<file path="config.mk">
export PLATFORM = ihp-sg13g2
export DESIGN_NAME = zigzag_buf
export DESIGN_NICKNAME = d
export VERILOG_FILES = /design/src/rtl/zigzag_buf.sv
export SDC_FILE = /design/constraint.sdc
export NUM_CORES = 1
export LEC_CHECK = 0
export BUFFER_PORTS_ARGS = -buffer_cell sg13g2_buf_1
export CAP_MARGIN = 15
export CORE_AREA = 20 20 503 458
export CTS_CLUSTER_DIAMETER = 40
export DETAILED_ROUTE_END_ITERATION = 12
export DIE_AREA = 0 0 523 478
export SLEW_MARGIN = 10
export SYNTH_ARGS = -nofsm -noshare
export SYNTH_HDL_FRONTEND = slang
export SYNTH_SLANG_ARGS = --single-unit
</file>
<file path="constraint.sdc">
create_clock -name clk -period 4.03 [get_ports clk]
set_input_delay 0.403 -clock clk [delete_from_list [all_inputs] [get_ports clk]]
set_output_delay 0.403 -clock clk [all_outputs]
set_load 0.02 [all_outputs]
</file>
<file path="src/rtl/zigzag_buf.sv">
// Ping-pong 8x8 block buffer: raster-order coefficients in, JPEG zigzag order out.
// Define ZIGZAG_LAST_EN to add the out_last port, which marks zigzag index 63.
module zigzag_buf #(
    parameter int DATA_W = 8
) (
    input  logic              clk,
    input  logic              rst,
    input  logic [DATA_W-1:0] in_data,
    input  logic              in_valid,
    output logic              in_ready,
    output logic [DATA_W-1:0] out_data,
    output logic              out_valid,
    input  logic              out_ready
`ifdef ZIGZAG_LAST_EN
    ,
    output logic              out_last
`endif
);

    // Raster position read for zigzag output k
    localparam logic [5:0] ZZ [64] = '{
        6'd0,  6'd1,  6'd8,  6'd16, 6'd9,  6'd2,  6'd3,  6'd10,
        6'd17, 6'd24, 6'd32, 6'd25, 6'd18, 6'd11, 6'd4,  6'd5,
        6'd12, 6'd19, 6'd26, 6'd33, 6'd40, 6'd48, 6'd41, 6'd34,
        6'd27, 6'd20, 6'd13, 6'd6,  6'd7,  6'd14, 6'd21, 6'd28,
        6'd35, 6'd42, 6'd49, 6'd56, 6'd57, 6'd50, 6'd43, 6'd36,
        6'd29, 6'd22, 6'd15, 6'd23, 6'd30, 6'd37, 6'd44, 6'd51,
        6'd58, 6'd59, 6'd52, 6'd45, 6'd38, 6'd31, 6'd39, 6'd46,
        6'd53, 6'd60, 6'd61, 6'd54, 6'd47, 6'd55, 6'd62, 6'd63
    };

    typedef enum logic {
        S_IDLE,
        S_STREAM
    } state_t;

    logic [DATA_W-1:0] mem_q [128];

    logic              wb_q;
    logic [5:0]        wcnt_q;
    logic [1:0]        full_q;
    logic [1:0]        full_d;

    state_t            state_q;
    logic              rb_q;
    logic [5:0]        rcnt_q;
    logic [DATA_W-1:0] data_q;
    logic              valid_q;
    logic              last_q;

    logic              wr_fire;
    logic              wr_done;
    logic              rd_load;
    logic              rd_done;
    logic [6:0]        rd_addr;

    assign in_ready = ~full_q[wb_q];
    assign wr_fire  = in_valid & in_ready;
    assign wr_done  = wr_fire & (wcnt_q == 6'd63);

    // After index 63 is accepted rb already points at the other bank,
    // so full_q[rb_q] decides between a seamless restart and going idle.
    always_comb begin
        rd_load = 1'b0;
        case (state_q)
            S_IDLE:   rd_load = full_q[rb_q];
            S_STREAM: rd_load = out_ready & (~last_q | full_q[rb_q]);
            default:  rd_load = 1'b0;
        endcase
    end

    assign rd_done = rd_load & (rcnt_q == 6'd63);
    assign rd_addr = {rb_q, ZZ[rcnt_q]};

    // Set and clear never hit the same bank: the writer only fills an empty
    // bank and the reader only drains a full one.
    always_comb begin
        full_d = full_q;
        if (wr_done) full_d[wb_q] = 1'b1;
        if (rd_done) full_d[rb_q] = 1'b0;
    end

    always_ff @(posedge clk) begin
        if (wr_fire) mem_q[{wb_q, wcnt_q}] <= in_data;
    end

    always_ff @(posedge clk or posedge rst) begin
        if (rst) begin
            wb_q   <= 1'b0;
            wcnt_q <= 6'd0;
            full_q <= 2'b00;
        end else begin
            full_q <= full_d;
            if (wr_fire) begin
                wcnt_q <= wcnt_q + 6'd1;
                if (wr_done) wb_q <= ~wb_q;
            end
        end
    end

    always_ff @(posedge clk or posedge rst) begin
        if (rst) begin
            state_q <= S_IDLE;
            rb_q    <= 1'b0;
            rcnt_q  <= 6'd0;
            data_q  <= '0;
            valid_q <= 1'b0;
            last_q  <= 1'b0;
        end else begin
            case (state_q)
                S_IDLE: begin
                    if (rd_load) state_q <= S_STREAM;
                end
                S_STREAM: begin
                    if (out_ready && last_q && !full_q[rb_q]) begin
                        state_q <= S_IDLE;
                        valid_q <= 1'b0;
                        last_q  <= 1'b0;
                    end
                end
                default: state_q <= S_IDLE;
            endcase
            if (rd_load) begin
                data_q  <= mem_q[rd_addr];
                valid_q <= 1'b1;
                last_q  <= (rcnt_q == 6'd63);
                rcnt_q  <= rcnt_q + 6'd1;
                if (rd_done) rb_q <= ~rb_q;
            end
        end
    end

    assign out_data  = data_q;
    assign out_valid = valid_q;
`ifdef ZIGZAG_LAST_EN
    assign out_last  = last_q;
`endif

endmodule

</file>
==> results.md, run 1 <==
* First-pass DRT Iterations at 5
* Avg WL per Cell at 36.83 um
* Gr ovfl total at 0
* Placed wire-length estimate at 144600 um
* Post-layout min period at 3.324 ns
* DRC errors left at 0
* Antenna violations before repair at 1
* Die width at 523 um
* TritonCTS clock tree: done
* Cell area after synthesis at 93760 um2
* CTS Buf Count at 260
* Clock skew at 0.01953 ns
* Share of post-route cells with drive strength above 1 at 8.789%
* Drt initial violations at 1677
* N_diodes at 0
* Pins over their slew limit at 0
* Well Taps at 0
* Worst EP arrival at 3.62 ns
* Largest net degree at the start of global routing at 17
* Area grow syn2layout at 21.38%
* Crit-path leading delay family: compound AO/OA/AOI/OAI gates
* Post-Layout Cell Count at 5325
* Placed cells at 4892
* Pwr dens at 381.7 nW/um2
* Maxcap violations at 0
* DR vias/cell at 6.168
* Least-Margin Pin Slew at 0.8778 ns
* Fillers at 10580
* Clk Latency, worst-skew pair at 0.44 ns
* Row cnt at 115
* Antenna Violating Nets Remaining at 0
* Total setup buffers inserted after CTS at 0
* Yosys reg bits at 1051
* FMAX at 300.8 MHz
* Post-Synthesis Cells at 3886
* Crit. End Element: register
* Post_cts resized at 0
* Register area share after synthesis at 54.91%
* Critical Path, Cell by Cell: buf_1 -> buf_1 -> nor2b_2 -> mux2_2 -> a22oi_1 -> nand3_1 -> buf_4 -> buf_1 -> a21oi_1 -> a221oi_1 -> a21oi_1 -> o21ai_1 -> nand4_1 -> a221oi_1
* Slowest-stage cell, CP: nand4_1
* CP most frequent cell: buf_1
* Worst Path Max Fanout at 8
* Die height at 478 um
* Vias in the first global route at 35510
* Placeable Area at 209700 um2
* Final WL at 196100 um
* Full die area at 250000 um2
* Startpoint Class: register
* TNS Setup at 0 ns
* IR drop worst, VDD at 7.201 mV
* Initial Utilization at 44.71%
* First-pass GRT wire length at 286100 um
* Gr usage total at 10.01%
* Setup Viol. Count Final at 0
* Max-fanout violation count at 1
* Status: finished with violations
* Relative slew slack at 64.99%
* Failing checks: fanout limit
* RSZ-0062 raised after global routing: no
* GP Congestion at 0.4857
* Clk pin slew, worst setup/hold paths at 0.03 ns
* I/O Pins at 22
* Lkg Pwr at 6.876 uW
* Synth Area per Inst at 24.13 um2
* HP Class: primary input to register
* Post-synth cell types at 42
* Clock Sinks at 1051
* H-tree levels at 5
* Syn. warnings at 1
* Critical Path RT at 4.32 ns
* Hold Fails Final Rpt at 0
* CP bufs+invs at 4
* Port bufs at 21
* Period utilisation layout at 82.49%
* Via count at 32840
* Crit path largest cell delay at 0.40 ns
* CTS root buf: buf_16
* Nets@finish at 5166
* Critical path type: register to register
* Hold-fix buffers, CTS at 0
* Hold Slack at 0.2662 ns
* Buffer depth of the longest clock path at 4
-- cells by family (layout without fill, tap and decap cells) --
family	Yosys count	count (layout)	synth area share (%)
compound gates	292	292	3.215
xor+xnor	14	14	0.2167
buf+inv	509	925	6.146
flops	1051	1051	54.91
mux	1288	1288	28.67
other cells	1	1024	0.007741
simple gates	731	731	6.829
-- layout make-up --
cell class              count  area, um2  share of cell area [%]
clock buffers             321      13840                   12.16
repair buffers            454       3485                   3.063
tie cells                1024       7432                   6.530
flip-flops and latches   1051      51490                   45.24
inverters                  38      219.5                  0.1929
clock inverters           112      834.6                  0.7334
multi-input cells        2325      36510                   32.08
-- path summary, 6_finish.rpt --
check / start / end / slack [ns] / depth (start not counted)
min in group asynchronous: rst / last_q / 0.44 / 2
worst min register to register: mem_q[110][2] / mem_q[110][2] / 0.30 / 2
max in group asynchronous: rst / wcnt_q[0] / 3.20 / 3
worst min-delay path: out_ready / out_valid / 0.27 / 4
worst max-delay path: rcnt_q[4] / out_data[3] / 0.71 / 14
worst max register to register: rcnt_q[4] / out_data[3] / 0.71 / 14
-- worst min-delay path: stages --
cell and delay [ns]:
buf_1 0.07, nand2_1 0.06, nor3_1 0.05, a21oi_1 0.05
-- synth_stat cells --
cell type	instances	area [um2]
buf_1	299	2170
inv_2	4	29.03
inv_4	1	10.89
mux2_2	1	19.96
or2_1	17	154.2
a21oi_1	117	1061
or3_1	3	38.10
nor2b_1	20	181.4
a21o_1	10	127.0
nor2_1	119	863.7
nor4_1	20	217.7
nand3_1	75	680.4
and3_1	7	88.91
nand4_1	24	261.3
and2_1	42	381.0
a22oi_1	38	412.2
nor2_2	5	54.43
mux2_1	1111	20160
buf_2	40	362.9
nor4_2	7	152.4
or4_1	5	72.58
buf_4	45	653.2
nand3b_1	10	127.0
nand2b_2	2	29.03
buf_16	14	635.0
a21oi_2	5	72.58
and4_1	22	319.3
nor2b_2	6	76.20
buf_8	73	1722
nor3_2	1	16.33
xor2_1	3	43.55
nor3_1	72	653.2
nand2_1	249	1807
nand2b_1	24	217.7
o21ai_1	79	716.7
xnor2_1	11	159.7
a221oi_1	43	624.2
inv_1	33	179.6
nand2_2	1	10.89
tiehi	1	7.258
mux4_1	176	6706
dfrbpq_1	1051	51490
-- metrics by stage --
step	total power (uW)	util (%)	setup slack, ns	cell area, um2
floorplan	25830	-	2.153	101200
global route	44740	54.27	0.4624	113800
finish	43440	54.27	0.7058	113800
global placement	27920	47.27	0.7865	99130
CTS	43430	54.27	0.6961	113800
detailed placement	27980	47.27	0.7370	99130
-- per-layer routing --
layer	part of all wire, %	track usage (%)	up-vias	routed length (um)
Metal3	49	17.98	633	96230
Metal2	48	22.00	15560	94280
Metal1	-	-	16620	-
Metal5	0.34	0.09987	-	668
Metal4	2.5	0.2506	27	4932
-- layout by cell type, fill, tap and decap left out, drive strengths merged --
master and instances:
mux2 1112, dfrbpq 1051, tiehi 1024, buf 775, nand2 250, mux4 176
inv 150, nor2 124, a21oi 122, o21ai 79, nand3 75, nor3 73
a221oi 43, and2 42, a22oi 38, nor4 27, nand2b 26, nor2b 26
nand4 24, and4 22, or2 17, xnor2 11, nand3b 10, a21o 10
and3 7, or4 5, xor2 3, or3 3
-- power breakdown --
group	total, uW	switching [uW]	internal (uW)
Sequential	17700	723	16900
Clock	15500	4360	11100
Combinational	10300	5330	4970
Total	43400	10400	33000
-- flip-flops by register name (all words and copies together) (netlist names) --
name	cells
mem_q	1024
full_q	2
rcnt_q	6
out_valid	1
state_q	1
wcnt_q	6
last_q	1
out_data	8
rb_q	1
wb_q	1
Note: power is estimated with default switching activity, not from simulation.
==> inputs of run 2 (changes only) <==
==> constraint.sdc (replaced) <==
create_clock -name clk -period 2.8 [get_ports clk]
set_input_delay 0.28 -clock clk [delete_from_list [all_inputs] [get_ports clk]]
set_output_delay 0.28 -clock clk [all_outputs]
set_load 0.02 [all_outputs]
==> results.md, run 2 (synthesized netlist as in run 1, its figures left out) <==
* Slowest-stage cell, CP: nand4_1 (unchanged)
* HP Start: in_valid (was out_ready)
* Crit path largest cell delay at 0.40 ns (about the same)
* CP bufs+invs at 6 (was 4)
* DRC errors left at 0 (unchanged)
* Max-fanout violation count at 1 (unchanged)
* Gr usage total at 10.01% (about the same)
* Drt initial violations at 1730 (was 1677)
* Antenna Violating Nets Remaining at 0 (unchanged)
* Total Power at 63530 uW (was 43440 uW)
* First-pass DRT Iterations at 5 (unchanged)
* CP Launch Point: rcnt_q[0] (was rcnt_q[4])
* Critical Path RT at 3.09 ns (was 4.32 ns)
* DR vias/cell at 6.050 (was 6.168)
* Critical Path, Cell by Cell: buf_2 -> buf_1 -> buf_1 -> a21oi_1 -> a21oi_1 -> or3_1 -> and2_2 -> buf_4 -> nor2_2 -> buf_2 -> o21ai_1 -> nand4_1 -> buf_1 -> a221oi_1 (was buf_1 -> buf_1 -> nor2b_2 -> mux2_2 -> a22oi_1 -> nand3_1 -> buf_4 -> buf_1 -> a21oi_1 -> a221oi_1 -> a21oi_1 -> o21ai_1 -> nand4_1 -> a221oi_1)
* Row cnt at 115 (unchanged)
* Relative slew slack at 73.86% (was 64.99%)
* Placed wire-length estimate at 145700 um (was 144600 um)
* HP Class: primary input to register (unchanged)
* Hold Fails Final Rpt at 0 (unchanged)
* I/O Pins at 22 (unchanged)
* Nets@finish at 5309 (was 5166)
* Post-Layout Cell Count at 5470 (was 5325)
* Largest Register: mem_q (unchanged)
* Largest register FFs at 1024 (unchanged)
* Initial Utilization at 44.71% (unchanged)
* Largest net degree at the start of global routing at 17 (unchanged)
* RSZ-0062 raised after global routing: yes (was no)
* Port bufs at 21 (unchanged)
* Setup Viol. Count Final at 0 (unchanged)
* Most frequent cells in the layout: mux2_1, dfrbpq_1, tiehi, buf_1, buf_16 (unchanged)
* Clk Latency, worst-skew pair at 0.44 ns (about the same)
* Least-Margin Pin Slew at 0.6554 ns (was 0.8778 ns)
* Startpoint Class: register (unchanged)
* Pwr dens at 548.7 nW/um2 (was 381.7 nW/um2)
* CTS Buf Count at 262 (was 260)
* Period utilisation layout at 95.01% (was 82.49%)
* TritonCTS clock tree: done (unchanged)
* Buffer depth of the longest clock path at 4 (unchanged)
* Antenna violations before repair at 2 (was 1)
* Area grow syn2layout at 23.47% (was 21.38%)
* Share of post-route cells with drive strength above 1 at 10.71% (was 8.789%)
* Avg WL per Cell at 35.87 um (was 36.83 um)
* Gr ovfl total at 0 (unchanged)
* Status: finished with violations (unchanged)
* Full die area at 250000 um2 (unchanged)
* Vias in the first global route at 35960 (was 35510)
* Clock Sinks at 1051 (unchanged)
* First-pass GRT wire length at 286700 um (was 286100 um)
* Most common cell after layout, fill and taps aside: mux2_1 (unchanged)
* Worst Path Max Fanout at 8 (unchanged)
* Clock skew at 0.01618 ns (was 0.01953 ns)
* Clk pin slew, worst setup/hold paths at 0.02 ns (was 0.03 ns)
* Die width at 523 um (unchanged)
* Worst r2r src: rcnt_q[0] (was rcnt_q[4])
* H-tree levels at 5 (unchanged)
* Die height at 478 um (unchanged)
* Pins over their slew limit at 0 (unchanged)
* Via count at 33100 (was 32840)
* GP Congestion at 0.4849 (was 0.4857)
* Worst EP arrival at 2.95 ns (was 3.62 ns)
* Lkg Pwr at 6.788 uW (was 6.876 uW)
* Crit-path leading delay family: buffers and inverters (was compound AO/OA/AOI/OAI gates)
* CP most frequent cell: buf_1 (unchanged)
* Fillers at 10490 (was 10580)
* FMAX at 375.9 MHz (was 300.8 MHz)
* Final WL at 196200 um (was 196100 um)
* IR drop worst, VDD at 10.97 mV (was 7.201 mV)
* Critical path type: register to register (unchanged)
* Placeable Area at 209700 um2 (unchanged)
* Post-layout min period at 2.660 ns (was 3.324 ns)
* Well Taps at 0 (unchanged)
* CTS root buf: buf_16 (unchanged)
* Placed cells at 5027 (was 4892)
* Crit. End Element: register (unchanged)
* Failing checks: fanout limit (unchanged)
* Maxcap violations at 0 (unchanged)
[run 2: cell count changes in the layout (fill, tap and decap cells not counted), sizes merged]
cell / before / now
antennanp: 0 / 1
inv: 150 / 146
dlygate4sd3: 0 / 1
buf: 775 / 922
[run 2: metal layers]
layer   up-vias  routed length (um)  global-route usage, %
Metal1    16900                   -                      -
Metal2    15590               95660                  22.18
Metal3      583               95930                  17.96
Metal4       21                4149                 0.1599
Metal5        -                 474                0.04994
[run 2: layout make-up]
type / count / area (um2) / share of cell area [%]
Sequential cell: 1051 / 51490 / 44.48
Multi-Input combinational cell: 2325 / 36530 / 31.55
Clock buffer: 328 / 14160 / 12.23
Tie cell: 1024 / 7432 / 6.420
Timing Repair Buffer: 595 / 5115 / 4.418
Clock inverter: 108 / 812.9 / 0.7021
Inverter: 38 / 219.5 / 0.1896
Antenna cell: 1 / 5.443 / 0.004702
[run 2: worst paths after layout]
path | to | slack [ns] | cells past startpoint
worst max-delay path | out_data[5] | 0.14 | 14
worst min-delay path | wcnt_q[1] | 0.19 | 4
worst max register to register | out_data[5] | 0.14 | 14
worst min register to register | out_valid | 0.29 | 2
max in group asynchronous | wcnt_q[2] | 1.81 | 4
min in group asynchronous | out_valid | 0.26 | 2
[run 2: power by group]
part | total, uW | switching (uW) | internal (uW)
logic | 15400 | 7680 | 7750
clock network | 22700 | 6320 | 16300
registers | 25400 | 1050 | 24400
total | 63500 | 15100 | 48500
[run 2: tightest hold or removal path, delay by kind of cell]
family                    cells  cell delay [ns]
and+or+nand+nor               2             0.14
xor gates and xnor gates      1             0.06
buffers and inverters         1             0.09
[run 2: timing repair]
action | 4_1_cts | 5_1_grt
resized for setup | 7 | 28
pin swaps | 4 | 8
hold buffers | 1 | 0
setup endpoints to repair | 4 | 8
setup buffers | 2 | 3
hold endpoints to repair | 2 | 0
[run 2: per-stage QoR]
stage                     setup slack, ns  utilization, %  TNS (ns)  instance area, um2  hold slack, ns
final                              0.1397           55.21         0              115800          0.1862
after global routing             -0.01380           55.20  -0.03746              115800         0.09412
after CTS                        0.004646           55.15         0              115600         0.09720
after detailed placement         -0.05251           47.97  -0.09911              100600          0.2867
after global placement           -0.04236           47.97  -0.08710              100600          0.2768
after floorplan                    0.9226               -         0              101200          0.2770
==> inputs of run 3 (changes only) <==
--- a/config.mk
+++ b/config.mk
@@ -11,6 +11,7 @@
 export CTS_CLUSTER_DIAMETER = 40
 export DETAILED_ROUTE_END_ITERATION = 12
 export DIE_AREA = 0 0 523 478
+export PLACE_DENSITY = 0.67
 export SLEW_MARGIN = 10
 export SYNTH_ARGS = -nofsm -noshare
 export SYNTH_HDL_FRONTEND = slang
==> results.md, run 3 (synthesized netlist as in run 1, its figures left out) <==
* Dpl ws at -0.2072 ns (was -0.05251 ns)
* Largest net degree at the start of global routing at 17 (unchanged)
* Share of post-route cells with drive strength above 1 at 10.34% (was 10.71%)
* P_sw at 15190 uW (was 15050 uW)
* Lkg Pwr at 6.794 uW (was 6.788 uW)
* Maxcap violations at 0 (unchanged)
* Post-Layout Cell Count at 5473 (was 5470)
* Final WL at 197000 um (was 196200 um)
* CTS root buf: buf_16 (unchanged)
* TritonCTS clock tree: done (unchanged)
* RSZ-0062 raised after global routing: yes (unchanged)
* Gr usage total at 9.997% (was 10.01%)
* I/O Pins at 22 (unchanged)
* CTS Buf Count at 258 (was 262)
* Nets@finish at 5315 (was 5309)
* Combinational fraction of design power at 24.8% (was 24.3%)
* Well Taps at 0 (unchanged)
* Failing checks: fanout limit (unchanged)
* Critical path type: register to register (unchanged)
* Period utilisation layout at 97.43% (was 95.01%)
* Clk Latency, worst-skew pair at 0.44 ns (about the same)
* Vias in the first global route at 35810 (was 35960)
* Switching share of total power at 23.75% (was 23.69%)
* Largest register FFs at 1024 (unchanged)
* Placeable Area at 209700 um2 (unchanged)
* Die height at 478 um (unchanged)
* Row cnt at 115 (unchanged)
* Pins over their slew limit at 0 (unchanged)
* Setup Viol. Count Final at 0 (unchanged)
* DRC errors left at 0 (unchanged)
* GP Congestion at 0.5060 (was 0.4849)
* Via count at 33420 (was 33100)
* Antenna violations before repair at 1 (was 2)
* Placed cells at 5021 (was 5027)
* Worst Path Max Fanout at 7 (was 8)
* Drt initial violations at 1702 (was 1730)
* Die width at 523 um (unchanged)
* Clock skew at 0.01777 ns (was 0.01618 ns)
* Critical Path RT at 3.08 ns (was 3.09 ns)
* Least-Margin Pin Slew at 0.5909 ns (was 0.6554 ns)
* Max-fanout violation count at 1 (unchanged)
* DR vias/cell at 6.106 (was 6.050)
* Avg WL per Cell at 35.99 um (was 35.87 um)
* H-tree levels at 5 (unchanged)
* N_diodes at 0 (was 1)
* Relative slew slack at 76.43% (was 73.86%)
* Gr ovfl total at 0 (unchanged)
* Hold Fails Final Rpt at 0 (unchanged)
* Largest Register: mem_q (unchanged)
* Post-layout min period at 2.728 ns (was 2.660 ns)
* Full die area at 250000 um2 (unchanged)
* FMAX at 366.6 MHz (was 375.9 MHz)
* Pwr dens at 551.3 nW/um2 (was 548.7 nW/um2)
* Initial Utilization at 44.71% (unchanged)
* Placed wire-length estimate at 146300 um (was 145700 um)
* Most common cell after layout, fill and taps aside: mux2_1 (unchanged)
* Clock Sinks at 1051 (unchanged)
* Buffer depth of the longest clock path at 4 (unchanged)
* Clk network pwr share at 35.5% (was 35.7%)
* Clk pin slew, worst setup/hold paths at 0.02 ns (about the same)
* Startpoint Class: register (unchanged)
* HP Class: primary input to register (unchanged)
* Port bufs at 21 (unchanged)
* Worst EP arrival at 3.01 ns (was 2.95 ns)
* First-pass GRT wire length at 286100 um (was 286700 um)
* Antenna Violating Nets Remaining at 0 (unchanged)
* Final setup margin at 0.07202 ns (was 0.1397 ns)
* Sequential Power Share at 39.8% (was 40.0%)
* Most frequent cells in the layout: mux2_1, dfrbpq_1, tiehi, buf_1, buf_16 (unchanged)
* Crit. End Element: register (unchanged)
* First-pass DRT Iterations at 5 (unchanged)
* P_int at 48750 uW (was 48470 uW)
* IR drop worst, VDD at 13.64 mV (was 10.97 mV)
* Area grow syn2layout at 23.70% (was 23.47%)
* Status: finished with violations (unchanged)
-- run 3: cell count changes in the layout (fill, tap and decap cells not counted), moves of 3 or more --
| cell | delta |
|---|---|
| buf_1 | +31 |
| buf_2 | -22 |
| buf_4 | -10 |
| buf_8 | +8 |
| inv_4 | -8 |
| buf_16 | +4 |
| inv_1 | +4 |
| inv_2 | -3 |
-- run 3: cell type report --
class	instances	area [um2]
fillers	10390	93720
tie cells	1024	7432
inverters	38	219.5
multi-input cells	2325	36580
clock buffers	329	14230
clock inverters	101	725.8
repair buffers	605	5298
flip-flops and latches	1051	51500
-- run 3: final timing paths --
path / startpoint / endpoint / slack, ns / depth (start not counted)
worst max register to register: rcnt_q[3] / out_data[1] / 0.07 / 15
worst min register to register: out_valid / out_valid / 0.29 / 2
worst max-delay path: rcnt_q[3] / out_data[1] / 0.07 / 15
worst min-delay path: in_valid / wcnt_q[1] / 0.19 / 4
max in group asynchronous: rst / wcnt_q[2] / 1.87 / 4
min in group asynchronous: rst / rcnt_q[3] / 0.36 / 2
-- run 3: worst max-delay path, cell delays in order, from the launching register on --
cell and delay, ns:
dfrbpq_2 0.22, buf_8 0.10, buf_1 0.08, xnor2_1 0.14
o21ai_1 0.07, a21oi_1 0.09, nor4_2 0.35, buf_16 0.18
buf_16 0.07, buf_16 0.06, mux4_1 0.15, nor2_2 0.04
o21ai_1 0.29, nand4_1 0.39, buf_2 0.18, a221oi_1 0.14
-- run 3: layer usage --
layer   track usage [%]  wire length [um]  vias to the layer above
Metal4           0.2523              6071                       20
Metal2            22.16             94310                    15710
Metal1                -                 -                    16930
Metal5          0.02699               317                        -
Metal3            17.89             96290                      766
-- run 3: stage by stage --
stage	setup TNS, ns	total power [uW]	instance area [um2]	utilization, %	hold WS (ns)
4_1_cts	0	63520	115500	55.10	0.1080
2_1_floorplan	0	37170	101200	-	0.2770
3_3_place_gp	-0.3256	40670	100500	47.91	0.2793
6_report	0	63940	116000	55.31	0.1933
5_1_grt	-0.1832	65750	116000	55.31	0.1132
3_5_place_dp	-0.4227	40820	100500	47.91	0.2854
-- run 3: repair_timing --
item,CTS,global route
setup buffers,6,18
hold buffers,1,0
gates resized for setup,21,52
endpoints found under the setup margin,7,8
hold endpoints to repair,2,0
pin swaps,7,21
-- run 3: power by group through the flow --
stage               clock network (uW)  registers, uW  logic [uW]
floorplan                            0          25100       12000
global placement                     0          25600       15100
detailed placement                   0          25600       15200
CTS                              22700          25400       15400
global route                     23300          25700       16700
finish                           22700          25400       15800
